[src/rtl/hamming_text_pkg.sv]
// hamming_text_pkg
// Shared constants and helpers for the Hamming(12,8) text decoder.
//   CODE_W / DATA_W : codeword and character widths
//   DATA_POS        : Hamming position (1-based) of each data bit d0..d7
//   syn_class_e     : NONE (clean), CORR (single-bit fix), UNCORR (syndrome 13..15)
package hamming_text_pkg;

    localparam int CODE_W = 12;
    localparam int DATA_W = 8;

    localparam int DATA_POS [DATA_W] = '{3, 5, 6, 7, 9, 10, 11, 12};

    typedef enum logic [1:0] {
        NONE,
        CORR,
        UNCORR
    } syn_class_e;

    function automatic syn_class_e classify(input logic [3:0] syn);
        if (syn == 4'd0) begin
            return NONE;
        end else if (syn <= 4'd12) begin
            return CORR;
        end else begin
            return UNCORR;
        end
    endfunction

    function automatic logic [DATA_W-1:0] extract_data(input logic [CODE_W-1:0] code);
        logic [DATA_W-1:0] d;
        d = '0;
        for (int i = 0; i < DATA_W; i++) begin
            d[i] = code[DATA_POS[i]-1];
        end
        return d;
    endfunction

endpackage

[src/rtl/hamming_syndrome.sv]
// hamming_syndrome
// Purely combinational syndrome generator: XOR of the 1-based position
// numbers of every set bit in the codeword.
//   code : codeword, bit i is Hamming position i+1
//   syn  : 4-bit syndrome (0 = no error, 1..12 = error position, 13..15 = invalid)
module hamming_syndrome
    import hamming_text_pkg::*;
(
    input  logic [CODE_W-1:0] code,
    output logic [3:0]        syn
);

    always_comb begin
        syn = '0;
        for (int i = 0; i < CODE_W; i++) begin
            if (code[i]) begin
                syn = syn ^ 4'(i + 1);
            end
        end
    end

endmodule

[config.mk]
export PLATFORM = ihp-sg13g2
export DESIGN_NAME = hamming_syndrome
export DESIGN_NICKNAME = d
export VERILOG_FILES = /design/src/rtl/hamming_text_pkg.sv /design/src/rtl/hamming_syndrome.sv
export SDC_FILE = /design/constraint.sdc
export NUM_CORES = 1
export LEC_CHECK = 0
export BUFFER_PORTS_ARGS = -buffer_cell sg13g2_buf_2
export CAP_MARGIN = 20
export CELL_PAD_IN_SITES_DETAIL_PLACEMENT = 1
export CELL_PAD_IN_SITES_GLOBAL_PLACEMENT = 1
export CORE_AREA = 24 24 87 90
export DETAILED_ROUTE_END_ITERATION = 10
export DIE_AREA = 0 0 111 114
export PLACE_DENSITY_LB_ADDON = 0.1
export SETUP_SLACK_MARGIN = 0.1
export SLEW_MARGIN = 20
export SYNTH_ARGS = -nofsm -noshare
export SYNTH_HDL_FRONTEND = slang
export SYNTH_SLANG_ARGS = --single-unit
[constraint.sdc]
create_clock -name vclk -period 1.7
set_clock_uncertainty 0.2 [all_clocks]
set_input_delay 0.17 -clock vclk [all_inputs]
set_output_delay 0.17 -clock vclk [all_outputs]
set_load 0.03 [all_outputs]
==> metrics.cfg <==
[run_status]
status=complete, no violations

[setup_path]
cp_cell_sequence=buf_2, xor2_1, xnor2_1, xor2_1, buf_2
arrival_ns=0.78
path_depth=5
crit_end=syn[2]
slowest_delay_ns=0.15
critPathLaunch=code[6]
path_delay_family=XOR/XNOR gates
cp_slowest_cell=xor2_1
cp.required_ns=1.33
crit_path_end_kind=output port
worstSetupPathType=input pin to output port
crit_buf_inv=2
start_kind=input pin
crit_path_max_fanout=2

[logic_synthesis]
synthCells=16
seq_area_frac_synth=0
yosysUniqueCellTypes=2
avgSynthCellArea_sq_um=14.5
synth_nets=28
yosys_warnings=0
synth_area_sq_um=232

[global_routing]
grt_start_max_net_pins=3
grt_pass1_vias=179
grt_use_metal4=0
grt_pass1_wl_microns=1250
gr-total-overflow=0
grt.total_usage=0.00945
grtUsagemetal2=0.0147
top_usage_layer=Metal3
grt_util_metal3=0.0219
antenna_found_initial=0

[placed_design]
place_inst=32
routabilityCongestion=0.513
io_buffers=16

[power]
p_int_uw=40.1
p_seq_frac=0
powerDensity_mw_per_mm2=243
vdd_drop_max_v=0.000860
p_comb_uw=91.5
p_sw_frac=0.561
seq_power_uw=0
p_leak_uw=0.210
comb_power_share=0.998
power-top-group=combinational cells
p_total_uw=91.7
p_sw_uw=51.5

[sta]
period_share=0.676
fmax_ghz=0.870
tightestPinTransition_ns=0.136
slew_headroom=0.946
whs_ns=0.388
setup_viol=0
rsz0062_at_grt=false
drv_fanout=0
min_period_ns=1.15
finalSetupTns_ns=0
maxSlewViolCount=0
hold_viol=0

[floorplan]
num_rows=16
die-height_microns=114
core_area_sq_mm=0.00380
io_pins=16
initial_utilization=0.0611
tap_cells=0
die_x_microns=111
die_area_sq_mm=0.0127

[run]
max-cap-violations=0

[detailed_routing]
dr.pass1.iters=2
wl_per_cell_microns=28.2
viasPerCell=4.56
wl_microns=903
route.vias.total=146
final_antenna_net_count=0
drt_iter0_drc=2
drc=0

[layout]
final_cells=32
area_growth_pct=62.5
final_cell_mix=buf_2, xnor2_1, xor2_1
diodes=0
multi_input_comb_area_sq_um=232
nClkBuffers=0
drive_above_1_share=0.500
finish.net_count=46
seq_cell_count=0
final_common_cell=buf_2
n_fill_cell=317
regArea_sq_um=0

[clocking]
cts_hold_buffers=0
cts_resized=0
post-cts-setup-buffer-count=0

[worst_hold_path]
hp-class=input pin to output port

## how the worst min path moves through the flow
stage / startpoint / end / slack [ns] / depth (start not counted)
after floorplan: code[10] / syn[3] / 0.29 / 1
after global placement: code[4] / syn[2] / 0.38 / 3
after detailed placement: code[4] / syn[2] / 0.40 / 3
after CTS: code[4] / syn[2] / 0.40 / 3
after global routing: code[4] / syn[2] / 0.41 / 3
final: code[4] / syn[2] / 0.39 / 3
## cell families after synthesis
logic type	after synthesis	synth area share
XOR/XNOR	16	1.00
## synthesized netlist by cell type
| library cell | count | share of area |
|---|---|---|
| xor2_1 | 3 | 0.19 |
| xnor2_1 | 13 | 0.81 |
## area by class of cell
class              instances  area share
repair buffers            16       0.385
multi-input cells         16       0.615
## through the flow
stage	cell area (sq um)	util	setup WS [ns]
after detailed placement	377	0.0992	0.538
after global placement	377	0.0992	0.568
final	377	0.0992	0.550
after global routing	377	0.0992	0.464
after CTS	377	0.0992	0.536
after floorplan	232	-	0.642
## power by group through the flow
stage	sequential (uW)	combinational (uW)	clock, uW
floorplan	0	56.3	0
global placement	0	93.1	0
detailed placement	0	94.4	0
CTS	0	94.7	0
global route	0	100	0
## layer usage
layer | wire [microns] | part of all wire
Metal2 | 303 | 0.34
Metal4 | 0 | 0
Metal3 | 600 | 0.66
Metal5 | 0 | 0
(Power assumes the default switching activity.)
